===== config.mk =====
export PLATFORM = ihp-sg13g2
export DESIGN_NAME = pc_sequencer
export DESIGN_NICKNAME = d
export VERILOG_FILES = /design/src/rtl/pc_sequencer.sv
export SDC_FILE = /design/constraint.sdc
export NUM_CORES = 1
export LEC_CHECK = 0
export BUFFER_PORTS_ARGS = -buffer_cell sg13g2_buf_4
export CORE_MARGIN = 20
export CORE_UTILIZATION = 28
export CTS_CLUSTER_SIZE = 8
export DETAILED_ROUTE_END_ITERATION = 16
export GPL_TIMING_DRIVEN = 0
export PLACE_DENSITY_LB_ADDON = 0.08
export SKIP_CTS_REPAIR_TIMING = 1
export SLEW_MARGIN = 10
export SYNTH_ARGS = -nofsm -noshare
export SYNTH_HDL_FRONTEND = slang
export SYNTH_SLANG_ARGS = --single-unit

===== constraint.sdc =====
create_clock -name clk -period 2.1 [get_ports clk]
set_input_delay 0.42 -clock clk [delete_from_list [all_inputs] [get_ports clk]]
set_output_delay 0.42 -clock clk [all_outputs]
set_load 0.03 [all_outputs]

===== src/rtl/pc_sequencer.sv =====
// -----------------------------------------------------------------------------
// pc_sequencer
//
// Program-counter sequencer for the instruction-fetch path. The PC advances
// on an automatic prescaler tick or on a manual single-step edge. The mode
// input selects increment, decrement, hold, absolute load, call, return or
// relative branch. A small LIFO holds return addresses, and sticky flags
// report a call into a full stack or a return from an empty one.
//
// Parameters
//   WIDTH       PC / data width in bits
//   TICK_DIV    clock cycles per automatic advance tick (>= 1)
//   STACK_DEPTH number of return-address entries (>= 1)
//   RESET_VEC   PC value loaded on reset
//
// Ports
//   clk          system clock, rising edge
//   pc_clr       asynchronous active-high reset
//   M            mode select (INC, DEC, HOLD, LOAD, CALL, RET, BRANCH, rsvd)
//   DATA_INPUT   absolute load / call target
//   OFFSET       two's-complement relative branch offset
//   manual_step  single-step request (level); its rising edge acts as a tick
//   err_clr      clears the sticky error flags
//   PC           current program counter
//   tick         one-cycle pulse while the prescaler sits at its last count
//   sp           stack occupancy
//   stack_full   sp == STACK_DEPTH
//   stack_empty  sp == 0
//   ovf_err      sticky: call attempted while the stack was full
//   unf_err      sticky: return attempted while the stack was empty
// -----------------------------------------------------------------------------
module pc_sequencer #(
    parameter int WIDTH       = 8,
    parameter int TICK_DIV    = 50000000,
    parameter int STACK_DEPTH = 4,
    parameter int RESET_VEC   = 0
) (
    input  logic                               clk,
    input  logic                               pc_clr,
    input  logic [2:0]                         M,
    input  logic [WIDTH-1:0]                   DATA_INPUT,
    input  logic [WIDTH-1:0]                   OFFSET,
    input  logic                               manual_step,
    input  logic                               err_clr,
    output logic [WIDTH-1:0]                   PC,
    output logic                               tick,
    output logic [$clog2(STACK_DEPTH+1)-1:0]   sp,
    output logic                               stack_full,
    output logic                               stack_empty,
    output logic                               ovf_err,
    output logic                               unf_err
);

    localparam int SP_W  = $clog2(STACK_DEPTH + 1);
    localparam int CNT_W = (TICK_DIV > 1) ? $clog2(TICK_DIV) : 1;
    localparam int IDX_W = (STACK_DEPTH > 1) ? $clog2(STACK_DEPTH) : 1;

    localparam logic [WIDTH-1:0] RST_PC  = WIDTH'(RESET_VEC);
    localparam logic [CNT_W-1:0] CNT_MAX = CNT_W'(TICK_DIV - 1);
    localparam logic [SP_W-1:0]  SP_MAX  = SP_W'(STACK_DEPTH);

    typedef enum logic [2:0] {
        MODE_INC    = 3'b000,
        MODE_DEC    = 3'b001,
        MODE_HOLD   = 3'b010,
        MODE_LOAD   = 3'b011,
        MODE_CALL   = 3'b100,
        MODE_RET    = 3'b101,
        MODE_BRANCH = 3'b110,
        MODE_RSVD   = 3'b111
    } mode_e;

    // -------------------------------------------------------------------------
    // Registered state and its next-state values
    // -------------------------------------------------------------------------
    logic [WIDTH-1:0] pc_q,  pc_next;
    logic [CNT_W-1:0] cnt_q, cnt_next;
    logic [SP_W-1:0]  sp_q,  sp_next;
    logic             step_prev_q;
    logic             ovf_q, ovf_next;
    logic             unf_q, unf_next;

    logic [WIDTH-1:0] stack_mem [STACK_DEPTH];

    mode_e            mode;
    logic             step_pulse;
    logic             adv;
    logic             full;
    logic             empty;
    logic             push_en;
    logic [IDX_W-1:0] push_idx;
    logic [IDX_W-1:0] pop_idx;
    logic [WIDTH-1:0] pc_plus1;

    assign mode = mode_e'(M);

    // Prescaler wrap is decoded from the registered count, so tick is a clean
    // function of state and needs no extra flop. With TICK_DIV = 1 the count
    // never leaves 0 and tick stays high.
    assign tick = (cnt_q == CNT_MAX);

    // Only the rising edge of the step level counts; holding the button does
    // not keep advancing. OR-ing with tick collapses a coincident tick and
    // step into a single advance.
    assign step_pulse = manual_step & ~step_prev_q;
    assign adv        = tick | step_pulse;

    assign full  = (sp_q == SP_MAX);
    assign empty = (sp_q == '0);

    // sp never exceeds STACK_DEPTH, so its low bits address the array
    // directly; a push only happens when sp < STACK_DEPTH and a pop only when
    // sp >= 1, which keeps both indices inside the array.
    assign push_idx = sp_q[IDX_W-1:0];
    assign pop_idx  = push_idx - IDX_W'(1);
    assign pc_plus1 = pc_q + WIDTH'(1);

    // -------------------------------------------------------------------------
    // Next-state decode
    // -------------------------------------------------------------------------
    always_comb begin
        // NOTE: every signal written here gets a default first, so no path
        // leaves one unassigned and no latch is inferred.
        pc_next  = pc_q;
        sp_next  = sp_q;
        cnt_next = (cnt_q == CNT_MAX) ? '0 : cnt_q + CNT_W'(1);
        push_en  = 1'b0;
        ovf_next = ovf_q & ~err_clr;
        unf_next = unf_q & ~err_clr;

        if (mode == MODE_LOAD) begin
            // Load is level-sensitive and ignores the advance qualifier.
            pc_next = DATA_INPUT;
        end else if (adv) begin
            unique case (mode)
                MODE_INC:    pc_next = pc_plus1;
                MODE_DEC:    pc_next = pc_q - WIDTH'(1);
                MODE_BRANCH: pc_next = pc_q + OFFSET;
                MODE_CALL: begin
                    if (!full) begin
                        push_en = 1'b1;
                        sp_next = sp_q + SP_W'(1);
                        pc_next = DATA_INPUT;
                    end else begin
                        // A new error outranks a simultaneous clear.
                        ovf_next = 1'b1;
                    end
                end
                MODE_RET: begin
                    if (!empty) begin
                        sp_next = sp_q - SP_W'(1);
                        pc_next = stack_mem[pop_idx];
                    end else begin
                        unf_next = 1'b1;
                    end
                end
                MODE_HOLD, MODE_LOAD, MODE_RSVD: pc_next = pc_q;
                default:     pc_next = pc_q;
            endcase
        end
    end

    // -------------------------------------------------------------------------
    // State registers
    // -------------------------------------------------------------------------
    always_ff @(posedge clk or posedge pc_clr) begin
        // NOTE: sequential state uses non-blocking assignments so every flop
        // samples the pre-edge values regardless of statement order.
        if (pc_clr) begin
            pc_q        <= RST_PC;
            cnt_q       <= '0;
            sp_q        <= '0;
            step_prev_q <= 1'b0;
            ovf_q       <= 1'b0;
            unf_q       <= 1'b0;
        end else begin
            pc_q        <= pc_next;
            cnt_q       <= cnt_next;
            sp_q        <= sp_next;
            step_prev_q <= manual_step;
            ovf_q       <= ovf_next;
            unf_q       <= unf_next;
        end
    end

    // NOTE: the return-address array has no reset; entries above sp are never
    // read, so clearing them would only add reset fan-out.
    always_ff @(posedge clk) begin
        if (push_en) begin
            stack_mem[push_idx] <= pc_plus1;
        end
    end

    // -------------------------------------------------------------------------
    // Outputs
    // -------------------------------------------------------------------------
    assign PC          = pc_q;
    assign sp          = sp_q;
    assign stack_full  = full;
    assign stack_empty = empty;
    assign ovf_err     = ovf_q;
    assign unf_err     = unf_q;

endmodule


==> results of run 1 <==
cell usage in the layout, fill, tap and decap left out, types with 5 or more instances in the layout:
cell / netlist / routed
sg13g2_a22oi_1: 14 / 14
sg13g2_nor3_1: 12 / 10
sg13g2_nor2_1: 61 / 58
sg13g2_nor2b_1: 12 / 11
sg13g2_tiehi: 1 / 32
sg13g2_a221oi_1: 7 / 7
sg13g2_nand4_1: 13 / 13
sg13g2_xnor2_1: 24 / 24
sg13g2_a21o_1: 8 / 8
sg13g2_buf_2: 8 / 16
sg13g2_and2_1: 8 / 8
sg13g2_or2_1: 5 / 5
sg13g2_buf_16: 0 / 16
sg13g2_dfrbpq_1: 72 / 70
sg13g2_nand3_1: 16 / 16
sg13g2_o21ai_1: 37 / 37
sg13g2_mux2_1: 11 / 11
sg13g2_mux4_1: 8 / 8
sg13g2_and4_1: 6 / 6
sg13g2_a21oi_1: 42 / 41
sg13g2_nand2_1: 35 / 34
sg13g2_xor2_1: 19 / 19
sg13g2_buf_4: 3 / 39
sg13g2_inv_1: 22 / 30
sg13g2_nor4_1: 5 / 5
sg13g2_buf_1: 25 / 71
cell families after synthesis:
kind of cell | synth area share
muxes | 0.0639
xor gates and xnor gates | 0.0791
DFF | 0.447
and+or+nand+nor | 0.217
buffers and inverters | 0.0559
other | 0.000920
AOI/OAI and AO/OA | 0.136
power by group through the flow:
stage	clock network (W)	logic (W)	registers, W
floorplan	0	0.000597	0.00232
global placement	0	0.000924	0.00230
detailed placement	0	0.000961	0.00231
CTS	0.00167	0.000965	0.00229
global route	0.00173	0.00107	0.00231
finish	0.00164	0.000961	0.00229
area by class of cell:
| cell class | count | area, sq um | share of cell area |
|---|---|---|---|
| multi-input cells | 361 | 3950 | 0.398 |
| flip-flops and latches | 72 | 3530 | 0.356 |
| repair buffers | 92 | 962 | 0.0969 |
| clock buffers | 17 | 749 | 0.0755 |
| plain buffers | 37 | 336 | 0.0338 |
| tie cells | 32 | 232 | 0.0234 |
| inverters | 22 | 120 | 0.0121 |
| clock inverters | 8 | 43.5 | 0.00439 |
state kept, by name (all words and copies together), names as in the netlist:
register	cells
stack_mem	32
cnt_q	26
PC	8
sp	3
ovf_err	1
step_prev_q	1
unf_err	1
worst max-delay path: cells and delay by family (launching register included):
family | cells | cell delay, ps
buffers and inverters | 6 | 640
DFF | 1 | 200
and+or+nand+nor | 3 | 410
worst paths after layout:
| kind | end | slack [ps] | from | cells after the start |
|---|---|---|---|---|
| max | tick | 140 | cnt_q[2] | 9 |
| min | step_prev_q | 210 | manual_step | 1 |
| max reg2reg | stack_mem[0][7] | 170 | cnt_q[2] | 15 |
| min reg2reg | cnt_q[0] | 270 | cnt_q[0] | 1 |
| max in group asynchronous | cnt_q[3] | 1070 | pc_clr | 5 |
| min in group asynchronous | cnt_q[13] | 560 | pc_clr | 3 |
per-layer routing:
| layer | GRT usage | vias up |
|---|---|---|
| Metal3 | 0.0885 | 80 |
| Metal4 | 0 | 2 |
| Metal2 | 0.143 | 1752 |
| Metal5 | 0 | - |
| Metal1 | - | 2049 |
synthesized netlist by cell type, types with 12 or more instances:
master	n	area [sq um]
sg13g2_xor2_1	19	276
sg13g2_nand4_1	13	142
sg13g2_dfrbpq_1	72	3530
sg13g2_xnor2_1	24	348
sg13g2_a22oi_1	14	152
sg13g2_nand2_1	35	254
sg13g2_inv_1	22	120
sg13g2_o21ai_1	37	336
sg13g2_nand3_1	16	145
sg13g2_a21oi_1	42	381
sg13g2_nor2_1	61	443
sg13g2_nor3_1	12	109
sg13g2_nor2b_1	12	109
sg13g2_buf_1	25	181
per-stage QoR:
stage          power (W)  area, sq um  setup WS (ps)
4_1_cts          0.00492         9670           -268
3_5_place_dp     0.00327         8880           -411
5_1_grt          0.00511         9920          -17.4
2_1_floorplan    0.00291         8110            264
3_3_place_gp     0.00323         8620          -89.2
6_report         0.00489         9920            137
==> flow_summary.ini, run 1 <==
[drt]
detail_route.wirelength.metal2_mm = 9.69
routed_wl_per_cell_um = 27.5
remaining_drc_errors = 0
drt_pre_antenna_iters = 4
finalWirelength_mm = 17.6
drt.antenna.violating_nets = 0
routed_metal3_length_mm = 7.52
drt_iter0_markers = 144
top_layer = Metal5
avgViaCountPerCell = 6.06
metal4_wirelength_um = 399
routed-via-count = 3883

[timing]
slew_headroom = 0.850
fmax_mhz = 509
final_min_period_over_clock_period = 0.935
finalSetupViolCount = 0
period_minus_slack_ps = 1960
final-max-slew-violation-count = 0
fin_hold_ws_ps = 212
clock_skew_ps = 4.88
drv_fanout = 1
timing_worst_slew_pin_value_ps = 375
hold_fails_final_rpt = 0
setup-tns-final_ps = 0

[logic_synthesis]
ys_warn_count = 1
netlist_area_before_placement_sq_um = 7890
post_synth.cell_area_avg_sq_um = 16.0
synth-main-ff-cell = sg13g2_dfrbpq_1
syn-instance-count = 493
ys_seq_elements = 72
ys_seq_area_frac = 0.447
yosysUniqueCellTypes = 37

[power]
combinationalPowerShare = 0.197
max-vdd-ir-drop_uv = 2950
power_leakage_nw = 1130
power.clock.fraction = 0.335
int_power_w = 0.00374
power_density_nw_per_um2 = 492
swShare = 0.234
netSwitchingPower_w = 0.00114
pwr-share-seq = 0.468

[floorplan]
die_area_sq_um = 43200
tap-cell-count = 0
boundaryPins = 39
core_area_sq_um = 27200
placementRows = 43
initial_core_util = 0.290
die_height_um = 208
chip_width_um = 208

[global_route]
grt_antenna_before_repair = 0
grt_start_max_net_pins = 17
overflow = 0
grt_pass1_wl_mm = 26.6
grt_pass1_vias = 3870
grt_usage = 0.0564

[cells_and_area]
layout-drive-gt1-share = 0.147
n_fill_cell = 1785
final_util = 0.364
final_standard_cell_count_with_taps_included_and_fillers_excluded = 641
area.growth.synth_to_final_pct = 25.8
antennaDiodeCount = 0
finalNetCount = 658

[worst_setup_path]
worst-setup-path-type = register to output port
crit_chain = and4_1 -> buf_2 -> nand4_1 -> buf_4 -> nor4_2 -> buf_2 -> buf_2 -> buf_8 -> buf_8
critical-path-max-stage-delay_ps = 200
crit_required_ps = 1680
critPathSlowestCell = sg13g2_dfrbpq_1
timing.critical_path.from_type = register
data_arrival_time_of_the_critical_path_ps = 1540
maximum_fanout_encountered_on_the_critical_timing_path = 8
dominant_cell_type_by_count_on_the_critical_path = sg13g2_buf_2
endpoint_kind = output port

[clocking]
tritoncts_num_sinks = 72
cts_buffer_depth = 2
clk-insertion-delay-late_ps = 300
path_clk_slew_ps = 30
ctsRootBufferMaster = sg13g2_buf_8
number_of_clock_buffers_inserted_by_tritoncts = 17
h-tree-depth = 4
tritoncts_clock_tree = built

[placement]
post-place-cells = 594
io_buffers = 35
detailed_place_hpwl_mm = 13.9
routabilityCongestion = 0.453

[flow_run]
maxCapViolations = 0

[status]
violated_checks = max-fanout violations
run_status = finished, violations left

[hold_path]
hold_path_class = input pin to register
Note: power is estimated with default switching activity, not from simulation.
==> inputs of run 2 (changes only) <==
CORE_UTILIZATION = 50   (was 28)
==> run 2 against run 1 <==
  * The flow still finishes with violations (max-fanout violations)
  * Utilization grew 26 points
  * Cell area shrank 4.4%
  * Sequential cell count is the same
  * Clock power shrank 41%
  * Power shrank 14%
  * Worst setup slack lost 23 ps
  * Wire length shrank 12%
  * Clock-buffer cell count is the same
  * Via count grew 1.2%
  * Critical endpoint is now PC[7]
  * Highest routed layer is now Metal4
==> flow_summary.ini, run 2 (synthesis gave the netlist of run 1 again) <==
[status]
run_status = finished, violations left
violated_checks = max-fanout violations

[timing]
clock_skew_ps = 7.02
period_minus_slack_ps = 1990
rsz0062_at_grt = no
setup-tns-final_ps = 0
hold_fails_final_rpt = 0
final-max-slew-violation-count = 0
fmax_mhz = 503
final_min_period_over_clock_period = 0.946
finalSetupViolCount = 0
slew_headroom = 0.849
drv_fanout = 1
timing_worst_slew_pin_value_ps = 377

[worst_setup_path]
worstSetupStartpoint = M[0]
timing.critical_path.from_type = input pin
crit_chain = buf_2 -> buf_1 -> nor2b_1 -> nor2b_2 -> buf_1 -> nor3_1 -> a21oi_1 -> a21o_1 -> buf_2 -> buf_1 -> a21o_1 -> a22oi_1 -> or4_1 -> nand4_1
endpoint_kind = register
reg2reg_to = PC[7]
crit_required_ps = 2310
worstSetupEndpoint = PC[7]
data_arrival_time_of_the_critical_path_ps = 2200
critPathSlowestCell = sg13g2_or4_1
ff2ff_path_depth = 13
worst-setup-path-type = input pin to register
r2r-start = PC[0]
maximum_fanout_encountered_on_the_critical_timing_path = 8
critical-path-max-stage-delay_ps = 220
reg2reg_slack_ps = 120
dominant_cell_type_by_count_on_the_critical_path = sg13g2_buf_1

[power]
power_leakage_nw = 404
pwr-share-seq = 0.544
power.clock.fraction = 0.232
swShare = 0.243
max-vdd-ir-drop_uv = 13700
netSwitchingPower_w = 0.00102
int_power_w = 0.00317
p_total_w = 0.00420
power_density_nw_per_um2 = 442
combinationalPowerShare = 0.224

[floorplan]
initial_core_util = 0.521
core_area_sq_um = 15200
chip_width_um = 166
tap-cell-count = 0
boundaryPins = 39
die_area_sq_um = 27400
die_height_um = 166
placementRows = 32

[placement]
routabilityCongestion = 0.524
detailed_place_hpwl_mm = 11.8
post_dp_cell_area_sq_um = 8870
post-place-cells = 593
io_buffers = 35

[drt]
routed-via-count = 3931
drt_iter0_markers = 162
drt.antenna.violating_nets = 0
drt_pre_antenna_iters = 4
remaining_drc_errors = 0
routed_wl_per_cell_um = 24.3
finalWirelength_mm = 15.5
avgViaCountPerCell = 6.15

[clocking]
number_of_clock_buffers_inserted_by_tritoncts = 17
cts_buffer_depth = 2
ctsRootBufferMaster = sg13g2_buf_4
tritoncts_num_sinks = 72
path_clk_slew_ps = 30
h-tree-depth = 4
clk-insertion-delay-late_ps = 340
tritoncts_clock_tree = built

[hold_path]
hold_path_class = input pin to register

[cells_and_area]
max_flop_register = stack_mem
final_cell_mix = sg13g2_buf_1 (76), sg13g2_dfrbpq_1 (70), sg13g2_nor2_1 (60)
finalNetCount = 656
final_standard_cell_count_with_taps_included_and_fillers_excluded = 639
layout-drive-gt1-share = 0.130
mostFrequentLayoutCell = sg13g2_buf_1
area.growth.synth_to_final_pct = 20.3
finalInstanceArea_sq_um = 9490
antennaDiodeCount = 0
largest_register_ffs = 32

[global_route]
grt_pass1_wl_mm = 24.8
grt_antenna_before_repair = 0
grt_start_max_net_pins = 17
grt_usage = 0.0765
grt_pass1_vias = 4029
overflow = 0

[flow_run]
maxCapViolations = 0
==> run 2: worst min path at each step <==
stage,startpoint,endpoint,slack [ps],depth (start not counted)
2_1_floorplan,cnt_q[3],cnt_q[3],260,1
3_3_place_gp,cnt_q[3],cnt_q[3],270,1
3_5_place_dp,stack_mem[3][2],stack_mem[3][2],280,2
4_1_cts,manual_step,step_prev_q,170,1
5_1_grt,manual_step,step_prev_q,140,1
6_report,manual_step,step_prev_q,180,1
==> run 2: final cells by class <==
type / count / area (sq um)
fill: 806 / 5660
clock inverter: 8 / 43.5
clock buffer: 17 / 392
multi-input combinational: 361 / 3940
inverter: 22 / 120
timing repair buffer: 91 / 920
sequential: 72 / 3530
tie: 32 / 232
buffer: 36 / 316
==> run 2: power groups by stage <==
stage               Sequential, W  Clock, W  Combinational [W]
floorplan                 0.00232         0           0.000597
global placement          0.00229         0           0.000869
detailed placement        0.00230         0           0.000921
CTS                       0.00228  0.000990           0.000929
global route              0.00230   0.00104            0.00103
finish                    0.00228  0.000974           0.000941
==> run 2: critical path, delay by kind of cell <==
| family | cells | cell delay, ps |
|---|---|---|
| compound gates | 4 | 520 |
| buf+inv | 5 | 540 |
| simple gates | 5 | 710 |
==> run 2: through the flow <==
stage	hold slack [ps]	setup WS (ps)	utilization
detailed placement	277	-324	0.585
finish	176	114	0.626
global placement	270	-52.3	0.569
global route	143	4.90	0.626
CTS	166	-104	0.614
floorplan	259	264	-
==> run 2: routing by layer <==
metal,vias up,wire (um),track usage
Metal5,-,0,0
Metal4,0,431,0
Metal3,81,7230,0.130
Metal2,1806,7840,0.182
Metal1,2044,-,-
